[config.mk]
export PLATFORM = ihp-sg13g2
export DESIGN_NAME = hpf_fir_mac_seq_flat
export DESIGN_NICKNAME = d
export VERILOG_FILES = /design/src/rtl/hpf_fir_mac_seq_if.sv /design/src/rtl/hpf_fir_mac_seq.sv /design/src/flat_wrapper.sv
export SDC_FILE = /design/constraint.sdc
export NUM_CORES = 1
export LEC_CHECK = 0
export ABC_AREA = 0
export BUFFER_PORTS_ARGS = -buffer_cell sg13g2_buf_2
export CORE_MARGIN = 20
export CORE_UTILIZATION = 65
export DETAILED_ROUTE_END_ITERATION = 6
export PLACE_DENSITY = 0.84
export SETUP_SLACK_MARGIN = 0.2
export SLEW_MARGIN = 10
export SYNTH_ARGS = -nofsm -noshare
export SYNTH_HDL_FRONTEND = slang
export SYNTH_SLANG_ARGS = --single-unit
export TNS_END_PERCENT = 20
[constraint.sdc]
create_clock -name _clk_in -period 6.9 [get_ports _clk_in]
set_clock_uncertainty 0.2 [all_clocks]
set_input_delay 0.69 -clock _clk_in [delete_from_list [all_inputs] [get_ports _clk_in]]
set_output_delay 0.69 -clock _clk_in [all_outputs]
set_load 0.05 [all_outputs]
[src/rtl/hpf_fir_mac_seq_if.sv]
// hpf_fir_mac_seq_if: sample-in, coefficient-write and result-out signals of the FIR engine.
// The master side drives samples and coefficients; the slave side is the engine.
interface hpf_fir_mac_seq_if #(
    parameter int DATA_W = 16,
    parameter int COEF_W = 16,
    parameter int NTAPS  = 8
);
    localparam int ACC_W = DATA_W + COEF_W + $clog2(NTAPS);
    localparam int AW    = $clog2(NTAPS);

    logic signed [DATA_W-1:0] _x_in;
    logic                     _x_valid_in;
    logic                     _x_ready_out;
    logic                     _coef_we_in;
    logic        [AW-1:0]     _coef_addr_in;
    logic signed [COEF_W-1:0] _coef_data_in;
    logic signed [ACC_W-1:0]  _y_out;
    logic                     _y_valid_out;
    logic                     _y_ready_in;

    modport master (
        output _x_in, _x_valid_in, _coef_we_in, _coef_addr_in, _coef_data_in, _y_ready_in,
        input  _x_ready_out, _y_out, _y_valid_out
    );

    modport slave (
        input  _x_in, _x_valid_in, _coef_we_in, _coef_addr_in, _coef_data_in, _y_ready_in,
        output _x_ready_out, _y_out, _y_valid_out
    );
endinterface

[src/rtl/hpf_fir_mac_seq.sv]
// hpf_fir_mac_seq: sequential single-multiplier FIR engine with a carry-lookahead accumulator.
// One sample per handshake, NTAPS MAC cycles, then the result is held until taken.
module cla #(
    parameter int BITS = 32
) (
    input  logic [BITS-1:0] _a_in,
    input  logic [BITS-1:0] _b_in,
    input  logic            _c_in,
    output logic [BITS-1:0] _s_out,
    output logic            _c_out
);
    logic [BITS-1:0] g, p;
    logic [BITS:0]   c;

    assign g = _a_in & _b_in;
    assign p = _a_in ^ _b_in;

    always_comb begin
        c[0] = _c_in;
        for (int i = 0; i < BITS; i++) c[i+1] = g[i] | (p[i] & c[i]);
    end

    assign _s_out = p ^ c[BITS-1:0];
    assign _c_out = c[BITS];
endmodule

module hpf_fir_mac_seq #(
    parameter int DATA_W = 16,
    parameter int COEF_W = 16,
    parameter int NTAPS  = 8
) (
    input logic                  _clk_in,
    input logic                  _rst_n_in,
    hpf_fir_mac_seq_if.slave     bus
);
    localparam int ACC_W = DATA_W + COEF_W + $clog2(NTAPS);
    localparam int PW    = DATA_W + COEF_W;
    localparam int IW    = $clog2(NTAPS);

    localparam logic [1:0] IDLE = 2'd0;
    localparam logic [1:0] MAC  = 2'd1;
    localparam logic [1:0] OUT  = 2'd2;

    logic        [1:0]        state_q, state_d;
    logic        [IW-1:0]     idx_q, idx_d;
    logic        [ACC_W-1:0]  acc_q, acc_d;
    logic        [ACC_W-1:0]  y_q, y_d;
    logic signed [DATA_W-1:0] d_q [NTAPS];
    logic signed [DATA_W-1:0] d_d [NTAPS];
    logic signed [COEF_W-1:0] c_q [NTAPS];
    logic signed [COEF_W-1:0] c_d [NTAPS];

    logic signed [PW-1:0]     prod;
    logic        [ACC_W-1:0]  addend, sum;
    logic                     c_out_unused;
    logic                     coef_ok, accept, last;

    assign prod   = PW'(d_q[idx_q]) * PW'(c_q[idx_q]);
    assign addend = {{(ACC_W-PW){prod[PW-1]}}, prod};

    cla #(.BITS(ACC_W)) u_acc_add (
        ._a_in  (acc_q),
        ._b_in  (addend),
        ._c_in  (1'b0),
        ._s_out (sum),
        ._c_out (c_out_unused)
    );

    // Coefficients may only change between computations, so a result never mixes two sets.
    assign coef_ok = (state_q == IDLE) && bus._coef_we_in && (int'(bus._coef_addr_in) < NTAPS);
    assign accept  = (state_q == IDLE) && bus._x_valid_in;
    assign last    = idx_q == IW'(NTAPS - 1);

    always_comb begin
        state_d = state_q;
        idx_d   = idx_q;
        acc_d   = acc_q;
        y_d     = y_q;
        d_d     = d_q;
        c_d     = c_q;
        if (coef_ok) c_d[bus._coef_addr_in] = bus._coef_data_in;
        if (accept) begin
            d_d[0] = bus._x_in;
            for (int k = 1; k < NTAPS; k++) d_d[k] = d_q[k-1];
            acc_d   = '0;
            idx_d   = '0;
            state_d = MAC;
        end
        if (state_q == MAC) begin
            acc_d = sum;
            idx_d = idx_q + IW'(1);
            if (last) begin
                y_d     = sum;
                state_d = OUT;
            end
        end
        if (state_q == OUT && bus._y_ready_in) state_d = IDLE;
    end

    always_ff @(posedge _clk_in or negedge _rst_n_in) begin
        if (!_rst_n_in) begin
            state_q <= IDLE;
            idx_q   <= '0;
            acc_q   <= '0;
            y_q     <= '0;
            d_q     <= '{default: '0};
            c_q     <= '{default: '0};
        end else begin
            state_q <= state_d;
            idx_q   <= idx_d;
            acc_q   <= acc_d;
            y_q     <= y_d;
            d_q     <= d_d;
            c_q     <= c_d;
        end
    end

    assign bus._x_ready_out = state_q == IDLE;
    assign bus._y_valid_out = state_q == OUT;
    assign bus._y_out       = y_q;
endmodule

[src/flat_wrapper.sv]
// flat-port wrapper written by rule: the top's interface ports become plain ports
module hpf_fir_mac_seq_flat 
#(
    parameter int DATA_W = 16,
    parameter int COEF_W = 16,
    parameter int NTAPS  = 8
)
  (_clk_in, _rst_n_in, bus__x_in, bus__x_valid_in, bus__coef_we_in, bus__coef_addr_in, bus__coef_data_in, bus__y_ready_in, bus__x_ready_out, bus__y_out, bus__y_valid_out);
  hpf_fir_mac_seq_if #(.DATA_W(DATA_W), .COEF_W(COEF_W), .NTAPS(NTAPS)) bus_i ();
  input logic _clk_in;
  input logic _rst_n_in;
  input wire logic [$bits(bus_i._x_in)-1:0] bus__x_in;
  input wire logic [$bits(bus_i._x_valid_in)-1:0] bus__x_valid_in;
  input wire logic [$bits(bus_i._coef_we_in)-1:0] bus__coef_we_in;
  input wire logic [$bits(bus_i._coef_addr_in)-1:0] bus__coef_addr_in;
  input wire logic [$bits(bus_i._coef_data_in)-1:0] bus__coef_data_in;
  input wire logic [$bits(bus_i._y_ready_in)-1:0] bus__y_ready_in;
  output wire logic [$bits(bus_i._x_ready_out)-1:0] bus__x_ready_out;
  output wire logic [$bits(bus_i._y_out)-1:0] bus__y_out;
  output wire logic [$bits(bus_i._y_valid_out)-1:0] bus__y_valid_out;
  assign bus_i._x_in = bus__x_in;
  assign bus_i._x_valid_in = bus__x_valid_in;
  assign bus_i._coef_we_in = bus__coef_we_in;
  assign bus_i._coef_addr_in = bus__coef_addr_in;
  assign bus_i._coef_data_in = bus__coef_data_in;
  assign bus_i._y_ready_in = bus__y_ready_in;
  assign bus__x_ready_out = bus_i._x_ready_out;
  assign bus__y_out = bus_i._y_out;
  assign bus__y_valid_out = bus_i._y_valid_out;
  hpf_fir_mac_seq #(.DATA_W(DATA_W), .COEF_W(COEF_W), .NTAPS(NTAPS)) u_core (._clk_in(_clk_in), ._rst_n_in(_rst_n_in), .bus(bus_i));
endmodule
Yosys cells after proc, flatten, opt, wreduce, memory -nomap -nowiden:

Index checks and enable logic that the tools add are counted.

* register bits after elaboration: 331
* bits in latches: 0
* bits in writable memories: 0
* ROM bits: 0
* bits of input ports: 40
* output and inout port bits: 37
* logic and storage cells: 123
* memories kept: 0

* $add $sub $neg: 1
* $mul: 1
* div/mod/pow operators: 0
* order comparisons: 3
* equal/unequal tests: 3
* shift-type cells: 0
* muxes and demuxes: 17
* bitwise gates (word level): 71
* reductions and logical operators: 7

Operators with widths (count)
* $bwmux 128: 1
* $bmux 16 s3: 2
* $mux 16: 5
* $mux 35: 2
* $xor 35x35->35: 2
* $demux 16 s3: 1
* $and 34x34->34: 1
* $and 1x1->1: 33
* $or 1x1->1: 33
* $mul 16x16->32: 1
* $ge 4x4->1 const B: 2
* $mux 2: 4
* $not 3->4: 2
* $mux 3: 2
* $logic_and 1x1->1: 4
* $lt 4x1->1 const B: 1
* $add 3x1->3 const B: 1
* $eq 3x3->1 const B: 1
* $eq 2x1->1 const B: 1
* $eq 2x2->1 const B: 1
* $logic_not 2->1: 1
* $reduce_and 2->1: 1
* $reduce_bool 2->1: 1

Depth between registers and ports, before layout:

Gate-level depths: netlist (run 1).

* depth after elaboration: 74
* depth in mapped cells: 54
* gate-level depth less buffers: 39

Hierarchy:

From an unflattened synthesis (run 1), not the netlist that was laid out.

* cells, all modules: 3763
* area total of the unflattened synthesis: 56203.6 µm²

Modules (own cells, without submodules)
* hpf_fir_mac_seq: times used 1, cells each 3437, area each 52769.1 µm², seq. area each 16215.3 µm²
* cla: times used 1, cells each 326, area each 3434.5 µm², seq. area each 0.0 µm²

Worst setup path before layout (run 1):

OpenSTA, ideal clock, no wires.

* path kind: register to register
* from: reg u_core.idx_q[2]
* to: reg u_core.acc_q[34]
* library setup time: 119 ps
* data arrival time: 5827 ps
* data required time: 6581 ps
* path slack: 754 ps
* stages on the path, launching flop included: 52
* path buffers: 12
* clock period less this slack: 6146 ps
* path through: dfrbpq_1 > buf_8 > buf_16 > mux4_1 > mux2_2 > buf_8 > buf_8 > nand4_1 > a221oi_1 > mux2_1 > xor2_1 > and2_1 > o21ai_1 > buf_4 > and4_2 > a22oi_1 > a22oi_1 > buf_2 > (+16 left out) > nor3_1 > a221oi_1 > o21ai_1 > buf_4 > a21oi_1 > a21oi_2 > o21ai_1 > a21oi_2 > o21ai_1 > a21oi_2 > a21oi_2 > o21ai_1 > a21o_1 > a221oi_1 > a21oi_2 > a22oi_1 > mux2_1 > a21o_1

* word-level cells in the longest chain between the ends: 74
* elaborated cells between the ends (all ways): 78
* those cells by class: 1 x mul; 7 x mux; 70 x bitwise

RTL lines
* start, declared: RTL line hpf_fir_mac_seq.sv:45 `logic [IW-1:0] idx_q, idx_d;`
* start signal, assigned: RTL line hpf_fir_mac_seq.sv:110 `idx_q <= idx_d;`
* $not 3->4 (implied by the code) *: RTL line hpf_fir_mac_seq.sv:58 `assign prod = PW'(d_q[idx_q]) * PW'(c_q[idx_q]);`
* $bmux 16 s3: RTL line hpf_fir_mac_seq.sv:58
* $mux 16 (implied by the code) (2 in a row): RTL line hpf_fir_mac_seq.sv:58
* $mul 16x16->32 *: RTL line hpf_fir_mac_seq.sv:58
* $xor 35x35->35 or $and 34x34->34 (tied branches): RTL line hpf_fir_mac_seq.sv:16, hpf_fir_mac_seq.sv:15
* $and 1x1->1: RTL line hpf_fir_mac_seq.sv:20 `for (int i = 0; i < BITS; i++) c[i+1] = g[i] | (p[i] & c[i]);`
* $or 1x1->1: RTL line hpf_fir_mac_seq.sv:20
* $and 1x1->1: RTL line hpf_fir_mac_seq.sv:20
* (+57 left out)
* $and 1x1->1: RTL line hpf_fir_mac_seq.sv:20
* $or 1x1->1: RTL line hpf_fir_mac_seq.sv:20
* $and 1x1->1: RTL line hpf_fir_mac_seq.sv:20
* $or 1x1->1: RTL line hpf_fir_mac_seq.sv:20
* $and 1x1->1: RTL line hpf_fir_mac_seq.sv:20
* $or 1x1->1: RTL line hpf_fir_mac_seq.sv:20
* $xor 35x35->35 *: RTL line hpf_fir_mac_seq.sv:23 `assign _s_out = p ^ c[BITS-1:0];`
* $mux 35 *: RTL line hpf_fir_mac_seq.sv:89 `if (state_q == MAC) begin`
* end signal, assigned: RTL line hpf_fir_mac_seq.sv:104 `acc_q <= '0;`
* end signal, assigned: RTL line hpf_fir_mac_seq.sv:111 `acc_q <= acc_d;`
* end, declared: RTL line hpf_fir_mac_seq.sv:46 `logic [ACC_W-1:0] acc_q, acc_d;`

Every way passes the cells marked *; elsewhere a longest branch is shown, timed or not. The select of a mux whose other input is x is not followed.
A chain may end at the register's enable or synchronous reset.

Worst setup path after layout (run 1):

* from: reg u_core.idx_q[2]
* to: reg u_core.y_q[10] (netlist: u_core.bus._y_out[10])

* word-level cells in the longest chain between the ends: 25
* elaborated cells between the ends (all ways): 31
* those cells by class: 1 x mul; 1 x eq/ne; 6 x mux; 22 x bitwise; 1 x reduce/logical

RTL lines
* $not 3->4 (implied by the code): RTL line hpf_fir_mac_seq.sv:58
* $bmux 16 s3: RTL line hpf_fir_mac_seq.sv:58
* $mux 16 (implied by the code) (2 in a row): RTL line hpf_fir_mac_seq.sv:58
* $mul 16x16->32: RTL line hpf_fir_mac_seq.sv:58
* $xor 35x35->35 or $and 34x34->34 (tied branches): RTL line hpf_fir_mac_seq.sv:16, hpf_fir_mac_seq.sv:15
* $and 1x1->1: RTL line hpf_fir_mac_seq.sv:20
* $or 1x1->1: RTL line hpf_fir_mac_seq.sv:20
* $and 1x1->1: RTL line hpf_fir_mac_seq.sv:20
* (+8 left out)
* $or 1x1->1: RTL line hpf_fir_mac_seq.sv:20
* $and 1x1->1: RTL line hpf_fir_mac_seq.sv:20
* $or 1x1->1: RTL line hpf_fir_mac_seq.sv:20
* $and 1x1->1: RTL line hpf_fir_mac_seq.sv:20
* $or 1x1->1: RTL line hpf_fir_mac_seq.sv:20
* $and 1x1->1: RTL line hpf_fir_mac_seq.sv:20
* $or 1x1->1: RTL line hpf_fir_mac_seq.sv:20
* $xor 35x35->35: RTL line hpf_fir_mac_seq.sv:23
* end signal, assigned: RTL line hpf_fir_mac_seq.sv:112 `y_q <= y_d;`
* end, declared: RTL line hpf_fir_mac_seq.sv:47 `logic [ACC_W-1:0] y_q, y_d;`

Parallel ways exist; a longest one is shown, timed or not. The select of a mux whose other input is x is not followed.

==> results.md, run 1 <==
- Result of the run: complete, but fails checks
- Failing checks: negative setup slack
- Vias in the first global route: 24,700
- Layout-stage area growth over the synthesis result: 4.48%
- Static power due to leakage: 2010 nW
- Fill count: 3,799
- Final total power: 4.44 mW
- Number of levels the H-tree was split into: 3
- First-pass GRT wire length: 163,000 um
- Final setup fails: 8
- Antenna diode instance count: 0
- Nets@finish: 3,942
- Fmax: 140 MHz
- Critical register-to-register path endpoint: u_core.bus._y_out[10]$_DFFE_PN0P_
- Synthesized instance count: 3,686
- Sequential-to-total area share from yosys stat: 29.5%
- Post-Synthesis Cell Area: 0.0550 mm2
- Critical path required time: 6.87 ns
- Initial core utilization: 65.9%
- Worst flop-to-flop path startpoint: u_core.idx_q[2]$_DFFE_PN0P_
- DRC violation count after routing: 0
- Drt first pass iters: 5
- Antenna violations before repair: 0
- Maximum number of pins on one net before global-route repair: 9
- Biggest area contributors in the synthesized netlist: dfrbpq_1 29%, xnor2_1 12%, mux2_1 10%
- Worst hold slack: 0.0806 ns
- Num ports: 77
- Critical path startpoint category: flop
- Worst Reg2Reg Path Length in Cells: 68
- Die Wd: 331 um
- Area after detailed placement: 0.0537 mm2
- Global Route Usage Sum: 12.2%
- Most frequently used flop master after synthesis: dfrbpq_1
- Count of final max-slew check failures: 0
- Family of cells with the greatest summed delay on the critical path: buffers and inverters
- Length of routed Metal4 wiring: 6620 um
- Root buf cell: buf_16
- Chip Height: 331 um
- Yosys cell types: 45
- Areal power density over the cells: 77.2 mW/mm2
- Worst-case clock buffer depth: 3
- Tap cells: 0
- Sum of net half-perimeters after detailed placement: 77,700 um
- Slew Limit Headroom: 79.3%
- Hold Path Class: reg -> reg
- Wire length on Metal2: 55,700 um
- Synthesized Nets: 3,726
- Share of post-route cells with drive strength above 1: 7.19%
- Top cell type by total area after synthesis: dfrbpq_1
- RSZ-0062 raised after global routing: true
- Pre-CTS worst setup slack: -0.0862 ns
- Final hold violation count: 0
- Via-per-instance ratio: 6.67
- Sink Count: 331
- Post-layout minimum cycle time: 7.15 ns
- Wire length reported by the detailed router: 106,000 um
- Number of buffers inserted by port buffering: 76
- Total die area: 0.109 mm2
- Critical path arrival: 7.12 ns
- CTS tree: done
- FF/Latch Area: 0.0162 mm2
- Inserted Clock Buffers: 51
- Hold Crit Start: u_core.bus._y_out[7]$_DFFE_PN0P_
- Category of the worst setup path capture point: flop
- Category of the most critical setup path: reg -> reg
- Post-route design area: 0.0575 mm2
- Slowest cell on the critical path: a221oi_1
- Worst-Skew Late Latency: 0.29 ns
- Multi-input combinational cell area: 0.0338 mm2
- Worst-case vdd ir drop: 2.84 mV
- Final worst path period share: 104%
- Slowest stage delay, CP: 0.28 ns
- Register-to-register path setup slack: -0.25 ns
- Wire length per cell: 27.0 um
- Number of warnings issued by yosys: 1
- Critical Path Most Common Cell: buf_1
- Average cell area after synthesis: 14.9 um2
- Actual transition at the worst max-transition pin: 0.520 ns
- Area of the core: 0.0834 mm2
- Metal3 WL: 43,300 um
- Max-fanout violation count: 0
- Min setup slack post-route: -0.249 ns
- Area fraction of the dominant cell type after synthesis: 29.5%
- Reg clk slew, reported paths: 0.03 ns
- Count of buffering cells on the critical path with inverters included: 50
- Number of vias in the routed layout: 26,100
- Maximum fanout along the worst path: 8
- Antenna-violating nets left: 0
- Number of maximum-capacitance constraint violations: 0
- Initial drt markers: 1,546
- Number of cells traversed by the worst hold path: 2
- Weighted congestion at the end of routability-driven global placement: 0.484
- Terminating pin of the worst hold path: u_core.bus._y_out[7]$_DFFE_PN0P_
- Final design utilization: 68.9%
- Remaining global-route overflow: 0
- # rows: 76
- Flip-flop and latch count after synthesis: 331
==> per-stage QoR <==
| step | cells | setup TNS (ns) |
|---|---|---|
| 2_1_floorplan | 3686 | 0 |
| 4_1_cts | 3838 | 0 |
| 6_report | 3908 | -0.934 |
| 3_5_place_dp | 3716 | -0.199 |
| 5_1_grt | 3908 | -5.14 |
| 3_3_place_gp | 3716 | 0 |
==> synth_stat cells, types with 13 or more instances <==
| cell type | n |
|---|---|
| nor2_1 | 241 |
| nand2_1 | 546 |
| a221oi_1 | 40 |
| mux2_1 | 302 |
| buf_1 | 187 |
| or2_1 | 30 |
| a21oi_1 | 189 |
| nor2b_1 | 34 |
| a21oi_2 | 20 |
| and3_1 | 13 |
| xor2_1 | 147 |
| dfrbpq_1 | 331 |
| nand3_1 | 51 |
| nand2b_1 | 52 |
| and2_1 | 69 |
| nor3_1 | 44 |
| nand4_1 | 38 |
| buf_8 | 43 |
| a21o_1 | 81 |
| mux4_1 | 61 |
| inv_1 | 120 |
| buf_2 | 56 |
| buf_4 | 53 |
| o21ai_1 | 319 |
| xnor2_1 | 468 |
| a22oi_1 | 59 |
| buf_16 | 16 |
==> cells by family (layout without fill, tap and decap cells) <==
logic type      after synthesis  after routing  synth area share (%)
compound gates              709            709                  13.0
xor+xnor                    615            615                  16.2
buf+inv                     480            702                  9.22
flops                       331            331                  29.5
mux                         375            375                  14.6
simple gates               1176           1176                  17.4
==> placed cells by master, fill, tap and decap left out, types with 81 or more instances in the layout <==
cell,netlist,routed
nor2_1,241,237
nand2_1,546,544
a21oi_1,189,186
xnor2_1,468,468
xor2_1,147,147
dfrbpq_1,331,328
mux2_1,302,295
inv_1,120,120
buf_1,187,381
o21ai_1,319,319
buf_2,56,124
a21o_1,81,81
==> report_power, final <==
| part | switching, mW | internal (mW) |
|---|---|---|
| logic | 0.0356 | 0.0103 |
| registers | 0 | 2.57 |
| clock network | 0.606 | 1.21 |
| total | 0.642 | 3.79 |
==> cell type report <==
type	instances	area share, %
Timing Repair Buffer	519	7.23
Multi-Input combinational cell	2875	58.8
Sequential cell	331	28.2
Inverter	124	1.19
Clock buffer	58	4.54
Clock inverter	1	0.0126
==> repair_timing <==
item                                    CTS  global route
pin swaps                                40            30
hold buffers                              0             0
setup buffers                            63            70
endpoints found under the setup margin   10            14
resized for setup                        39             8
==> sequential cells by signal, summed over array words and instances (netlist names) <==
| signal | flops |
|---|---|
| u_core.c_q | 128 |
| u_core.d_q | 128 |
| u_core.idx_q | 3 |
| u_core.state_q | 2 |
| u_core.acc_q | 35 |
| u_core.bus._y_out | 35 |
==> how the worst max path moves through the flow <==
stage | start | endpoint | slack [ns] | cells after the start
after floorplan | u_core.idx_q[2]$_DFFE_PN0P_ | u_core.acc_q[34]$_DFFE_PN0P_ | 0.75 | 51
after global placement | u_core.idx_q[0]$_DFFE_PN0P_ | u_core.acc_q[34]$_DFFE_PN0P_ | 0.11 | 42
after detailed placement | u_core.idx_q[2]$_DFFE_PN0P_ | u_core.acc_q[34]$_DFFE_PN0P_ | -0.09 | 41
after CTS | u_core.idx_q[2]$_DFFE_PN0P_ | u_core.bus._y_out[34]$_DFFE_PN0P_ | 0.20 | 44
after global routing | u_core.idx_q[2]$_DFFE_PN0P_ | u_core.bus._y_out[10]$_DFFE_PN0P_ | -0.64 | 67
final | u_core.idx_q[2]$_DFFE_PN0P_ | u_core.bus._y_out[10]$_DFFE_PN0P_ | -0.25 | 68
==> worst register-to-register path, delay by kind of cell (launching register included) <==
kind | cells | stage delay [ns]
compound gates | 7 | 1.00
xor+xnor | 3 | 0.46
buf+inv | 50 | 3.98
flops | 1 | 0.24
mux | 3 | 0.50
simple gates | 5 | 0.65
==> layer usage <==
metal	up-vias	global-route usage [%]	share of wire (%)
Metal5	-	0	0.032
Metal4	12	0.561	6.3
Metal3	962	18.2	41
Metal2	12000	31.4	53
Metal1	13100	-	-
Power figures use the tool's default switching activity.
==> inputs of run 2 (changes only) <==
--- a/config.mk
+++ b/config.mk
@@ -6,11 +6,11 @@
 export NUM_CORES = 1
 export LEC_CHECK = 0
 export ABC_AREA = 0
-export BUFFER_PORTS_ARGS = -buffer_cell sg13g2_buf_2
+export BUFFER_PORTS_ARGS = -buffer_cell sg13g2_buf_4
 export CORE_MARGIN = 20
-export CORE_UTILIZATION = 65
+export CORE_UTILIZATION = 44
+export CTS_CLUSTER_SIZE = 6
 export DETAILED_ROUTE_END_ITERATION = 6
-export PLACE_DENSITY = 0.84
 export SETUP_SLACK_MARGIN = 0.2
 export SLEW_MARGIN = 10
 export SYNTH_ARGS = -nofsm -noshare
==> results.md, run 2 (synthesis results as in run 1) <==
- DRC violation count after routing: 0
- Min setup slack post-route: 0.161 ns
- Hold Path Class: reg -> reg
- Critical path startpoint category: flop
- Num ports: 77
- Area of the core: 0.123 mm2
- Antenna diode instance count: 0
- CTS tree: done
- Count of buffering cells on the critical path with inverters included: 10
- Number of maximum-capacitance constraint violations: 0
- Wire length per cell: 25.5 um
- Root buf cell: buf_16
- Layout-stage area growth over the synthesis result: 6.09%
- Weighted congestion at the end of routability-driven global placement: 0.479
- Remaining global-route overflow: 0
- Final std cells w/o fill: 3,901
- Commonest non-fill, non-tap cells in the layout: 542 x nand2_1, 468 x xnor2_1, 340 x buf_1, 328 x dfrbpq_1, 319 x o21ai_1
- RSZ-0062 raised after global routing: true
- Antenna-violating nets left: 0
- Die Wd: 394 um
- Worst Reg2Reg Path Length in Cells: 49
- Inserted Clock Buffers: 65
- Final setup fails: 0
- Critical path required time: 6.86 ns
- Global Route Usage Sum: 8.11%
- Static power due to leakage: 4360 nW
- Tap cells: 0
- Number of vias in the routed layout: 24,700
- Initial core utilization: 44.8%
- First-pass GRT wire length: 156,000 um
- Beginning of the critical path: u_core.idx_q[2]$_DFFE_PN0P_
- Share of post-route cells with drive strength above 1: 8.51%
- Drt first pass iters: 5
- Hold_buf cts: 0
- Category of the worst setup path capture point: flop
- Worst flop-to-flop path startpoint: u_core.idx_q[2]$_DFFE_PN0P_
- Slowest cell on the critical path: or4_1
- Maximum fanout along the worst path: 8
- Sink Count: 331
- Result of the run: finished, final reports clean
- Worst-case clock buffer depth: 3
- Number of levels the H-tree was split into: 3
- Post-route design area: 0.0584 mm2
- Critical register-to-register path endpoint: u_core.bus._y_out[34]$_DFFE_PN0P_
- Family of cells with the greatest summed delay on the critical path: compound AO/OA/AOI/OAI gates
- Areal power density over the cells: 79.2 mW/mm2
- Number of buffers inserted by port buffering: 76
- Vias in the first global route: 24,400
- Fmax: 148 MHz
- Critical Path Most Common Cell: o21ai_1
- Worst-case vdd ir drop: 6.45 mV
- Nets@finish: 3,941
- Maximum number of pins on one net before global-route repair: 9
- Max-fanout violation count: 0
- Via-per-instance ratio: 6.33
- Actual transition at the worst max-transition pin: 0.565 ns
- Largest regs: u_core.c_q x128, u_core.d_q x128
- Reg clk slew, reported paths: 0.02 ns
- Count of final max-slew check failures: 0
- Critical path arrival: 6.70 ns
- Final hold violation count: 0
- Initial drt markers: 1,147
- Sum of net half-perimeters after detailed placement: 79,100 um
- # rows: 92
- Final worst path period share: 97.7%
- Cell count along the critical path: 49
- Category of the most critical setup path: reg -> reg
- Post-layout minimum cycle time: 6.74 ns
- Total die area: 0.155 mm2
- Area after detailed placement: 0.0542 mm2
- Slowest stage delay, CP: 0.28 ns
- Final design utilization: 47.5%
- Slew Limit Headroom: 77.5%
- Worst-Skew Late Latency: 0.29 ns
- Wire length reported by the detailed router: 99,300 um
- Register-to-register path setup slack: 0.16 ns
- Post-placement cell count: 3,716
- Critical path destination: u_core.bus._y_out[34]$_DFFE_PN0P_
- Antenna violations before repair: 0
- Commonest non-fill, non-tap cell in the layout: nand2_1
- Chip Height: 394 um
- Pre-CTS worst setup slack: -0.103 ns
## run 2: cell types whose count changed in the layout (fill, tap and decap cells not counted), moves of 2 or more
cell     before  now
nand2_2      10   12
buf_8         8   13
mux2_2       19   23
buf_4         7   87
mux2_1      295  291
buf_2       124   64
a21oi_2      23   33
a21oi_1     186  176
buf_1       381  340
buf_16       57   65
nand2_1     544  542
## run 2: tightest hold or removal path, stage by stage (launching register included)
cell and delay [ns]:
dfrbpq_1 0.17, nand2_1 0.04, o21ai_1 0.04
## run 2: timing repair
action / 4_1_cts / 5_1_grt
endpoints found under the setup margin: 10 / 14
pin swaps: 48 / 67
setup buffers: 61 / 57
resized for setup: 33 / 47
hold endpoints to repair: 0 / 0
## run 2: layout make-up
type,count,area [um2]
fillers,7242,64500
inverters,124,682
repair buffers,504,4620
clock buffers,65,2950
clock inverters,2,16.3
flip-flops and latches,331,16200
multi-input cells,2875,33900
## run 2: worst min-delay path by stage
stage / slack (ns) / cells past startpoint / endpoint / start
final: 0.08 / 2 / u_core.bus._y_out[31]$_DFFE_PN0P_ / u_core.bus._y_out[31]$_DFFE_PN0P_
after global routing: 0.1 / 2 / u_core.bus._y_out[29]$_DFFE_PN0P_ / u_core.bus._y_out[29]$_DFFE_PN0P_
after CTS: 0.09 / 2 / u_core.bus._y_out[30]$_DFFE_PN0P_ / u_core.bus._y_out[30]$_DFFE_PN0P_
after detailed placement: 0.08 / 2 / u_core.bus._y_out[29]$_DFFE_PN0P_ / u_core.bus._y_out[29]$_DFFE_PN0P_
after global placement: 0.08 / 2 / u_core.acc_q[6]$_DFFE_PN0P_ / u_core.acc_q[6]$_DFFE_PN0P_
after floorplan: 0.06 / 2 / u_core.acc_q[2]$_DFFE_PN0P_ / u_core.acc_q[2]$_DFFE_PN0P_
## run 2: per-stage QoR
stage / total power [mW] / hold WS (ns) / setup TNS [ns]
2_1_floorplan: 2.60 / 0.0625 / 0
3_3_place_gp: 2.64 / 0.0758 / 0
3_5_place_dp: 2.64 / 0.0793 / -0.304
4_1_cts: 4.63 / 0.0862 / 0
5_1_grt: 4.70 / 0.0963 / -3.14
6_report: 4.62 / 0.0815 / 0
## run 2: metal layers
metal | routed length [um] | GRT usage [%] | vias to the layer above
Metal4 | 3010 | 0.0622 | 2
Metal2 | 54000 | 20.4 | 11100
Metal1 | - | - | 13100
Metal3 | 42300 | 12.7 | 460
Metal5 | 2 | 0 | -
## run 2: report_power, final
part | switching (mW) | total [mW] | internal (mW)
clock | 0.624 | 1.99 | 1.37
combinational | 0.0345 | 0.0502 | 0.0151
sequential | 0 | 2.57 | 2.57
==> inputs of run 3 (changes only) <==
--- a/config.mk
+++ b/config.mk
@@ -5,7 +5,7 @@
 export SDC_FILE = /design/constraint.sdc
 export NUM_CORES = 1
 export LEC_CHECK = 0
-export ABC_AREA = 0
+export ABC_AREA = 1
 export BUFFER_PORTS_ARGS = -buffer_cell sg13g2_buf_4
 export CORE_MARGIN = 20
 export CORE_UTILIZATION = 44
==> results.md, run 3 <==
- Synthesized Nets: 3,893
- Average cell area after synthesis: 13.0 um2
- Maximum number of pins on one net before global-route repair: 9
- Slowest stage delay, CP: 0.22 ns
- Actual transition at the worst max-transition pin: 0.487 ns
- Largest regs: u_core.c_q x128, u_core.d_q x128
- Inserted Clock Buffers: 65
- Commonest non-fill, non-tap cell in the layout: nand2_1
- Post-layout minimum cycle time: 6.26 ns
- Commonest non-fill, non-tap cells in the layout: 663 x nand2_1, 359 x o21ai_1, 350 x nor2_1, 329 x dfrbpq_1, 315 x xor2_1
- Number of levels the H-tree was split into: 3
- Family of cells with the greatest summed delay on the critical path: simple AND/OR/NAND/NOR gates
- Length of routed Metal4 wiring: 2250 um
- Initial drt markers: 939
- Tap cells: 0
- Beginning of the critical path: u_core.idx_q[0]$_DFFE_PN0P_
- Antenna diode instance count: 0
- Setup TNS after final layout: 0 ns
- Number of warnings issued by yosys: 1
- Critical path arrival: 6.24 ns
- Post-Synthesis Cell Area: 0.0500 mm2
- Global Route Usage Sum: 8.41%
- Metal3 WL: 45,000 um
- Yosys cell types: 36
- RSZ-0062 raised after global routing: false
- Nets@finish: 4,221
- Top cells by instance count after synthesis: 681 x nand2_1, 363 x nor2_1, 359 x o21ai_1
- Worst-case clock buffer depth: 3
- Area fraction of the dominant cell type after synthesis: 32.4%
- Antenna violations before repair: 0
- Root buf cell: buf_16
- # rows: 88
- Biggest area contributors in the synthesized netlist: dfrbpq_1 32%, nand2_1 9.9%, xor2_1 9.1%
- Areal power density over the cells: 83.5 mW/mm2
- Final setup fails: 0
- Count leader, synth: nand2_1
- Hold Path Class: reg -> reg
- Wire length per cell: 22.5 um
- Critical path required time: 6.88 ns
- Initial core utilization: 44.6%
- Area of the core: 0.112 mm2
- Sequential-to-total area share from yosys stat: 32.4%
- Flip-flop and latch count after synthesis: 331
- Antenna-violating nets left: 0
- Register-to-register path setup slack: 0.64 ns
- Synthesized instance count: 3,853
- Post-placement cell count: 3,995
- Worst Reg2Reg Path Length in Cells: 69
- Hold_buf cts: 0
- Number of buffers inserted by port buffering: 76
- Final std cells w/o fill: 4,181
- Via-per-instance ratio: 5.90
- Number of maximum-capacitance constraint violations: 0
- Drt first pass iters: 4
- Static power due to leakage: 3840 nW
- Sum of net half-perimeters after detailed placement: 75,100 um
- CTS tree: done
- Terminating pin of the worst hold path: u_core.c_q[4]$_DFFE_PN0P_
- Top cell type by total area after synthesis: dfrbpq_1
- Reg clk slew, reported paths: 0.02 ns
- Count of final max-slew check failures: 0
- Vias in the first global route: 24,500
- Die Wd: 377 um
- Worst flop-to-flop path startpoint: u_core.idx_q[0]$_DFFE_PN0P_
- Result of the run: finished, final reports clean
- Count of buffering cells on the critical path with inverters included: 7
- Fill count: 6,730
- Layout-stage area growth over the synthesis result: 10.3%
- Critical path startpoint category: flop
- Most frequently used flop master after synthesis: dfrbpq_1
- Num ports: 77
- Critical Path Most Common Cell: nand2_2
- Hold Crit Start: u_core.c_q[4]$_DFFE_PN0P_
- Category of the most critical setup path: reg -> reg
- Number of vias in the routed layout: 24,700
- Total die area: 0.142 mm2
- Final hold violation count: 0
- Critical register-to-register path endpoint: u_core.bus._y_out[34]$_DFFE_PN0P_
- Top Metal Used: Metal5
- DRC violation count after routing: 0
- Worst-case vdd ir drop: 4.03 mV
- Final worst path period share: 90.7%
- Worst-Skew Late Latency: 0.29 ns
- Number of cells traversed by the worst hold path: 2
- Chip Height: 377 um
- Share of post-route cells with drive strength above 1: 11.2%
- Slowest cell on the critical path: xor2_1
- Category of the worst setup path capture point: flop
- First-pass GRT wire length: 148,000 um
- Wire length reported by the detailed router: 94,100 um
- Remaining global-route overflow: 0
- Maximum fanout along the worst path: 8
- Max-fanout violation count: 0
- Wire length on Metal2: 46,900 um
- Weighted congestion at the end of routability-driven global placement: 0.481
- Sink Count: 331
- Fmax: 160 MHz
- Slew Limit Headroom: 80.6%
run 3: stage by stage:
stage | setup WS, ns | utilization (%) | power [mW] | instance area [um2] | hold WS (ns)
after global placement | 0.333 | 45.2 | 2.61 | 50700 | 0.0762
after floorplan | 1.30 | - | 2.56 | 50000 | 0.0657
final | 0.640 | 49.2 | 4.61 | 55200 | 0.0831
after global routing | 0.0483 | 49.2 | 4.70 | 55200 | 0.0993
after detailed placement | 0.222 | 45.2 | 2.61 | 50700 | 0.0799
after CTS | 0.207 | 47.8 | 4.62 | 53600 | 0.0865
run 3: layer usage:
metal | up-vias | track usage, %
Metal1 | 13200 | -
Metal2 | 11100 | 18.8
Metal3 | 347 | 15.1
Metal4 | 4 | 0.0619
Metal5 | - | 0
run 3: worst max-delay path by stage:
stage	endpoint	slack (ns)	depth (start not counted)
floorplan	u_core.bus._y_out[34]$_DFFE_PN0P_	1.30	72
global placement	u_core.bus._y_out[34]$_DFFE_PN0P_	0.33	74
detailed placement	u_core.acc_q[34]$_DFFE_PN0P_	0.22	75
CTS	u_core.acc_q[34]$_DFFE_PN0P_	0.21	75
global route	u_core.acc_q[34]$_DFFE_PN0P_	0.05	81
finish	u_core.bus._y_out[34]$_DFFE_PN0P_	0.64	69
run 3: logic make-up (layout without fill, tap and decap cells):
| family | after synthesis | in the layout | synth area share (%) |
|---|---|---|---|
| buffers and inverters | 503 | 831 | 8.24 |
| flip-flops | 331 | 331 | 32.4 |
| AND/OR/NAND/NOR | 1736 | 1736 | 28.4 |
| XOR/XNOR | 534 | 534 | 15.5 |
| AO/OA/AOI/OAI | 714 | 714 | 14.2 |
| multiplexers | 35 | 35 | 1.27 |
run 3: worst min-delay path, stage by stage, from the launching register on:
cell and delay, ns:
dfrbpq_1 0.17, nand2_1 0.04, o21ai_1 0.04
run 3: area by class of cell:
cell class	count	area (um2)	area share (%)
Clock buffer	65	2950	5.34
Sequential cell	331	16200	29.4
Inverter	314	1830	3.31
Clock inverter	2	16.3	0.0296
Timing Repair Buffer	450	4300	7.80
Multi-Input combinational cell	3019	29900	54.1
run 3: power by group:
part           internal (mW)  switching (mW)
logic                 0.0155          0.0378
clock network           1.37           0.650
registers               2.53               0
total                   3.92           0.688
run 3: what timing repair did:
item,in CTS,in global routing
setup endpoints to repair,0,15
resized for setup,0,148
setup buffers,0,119
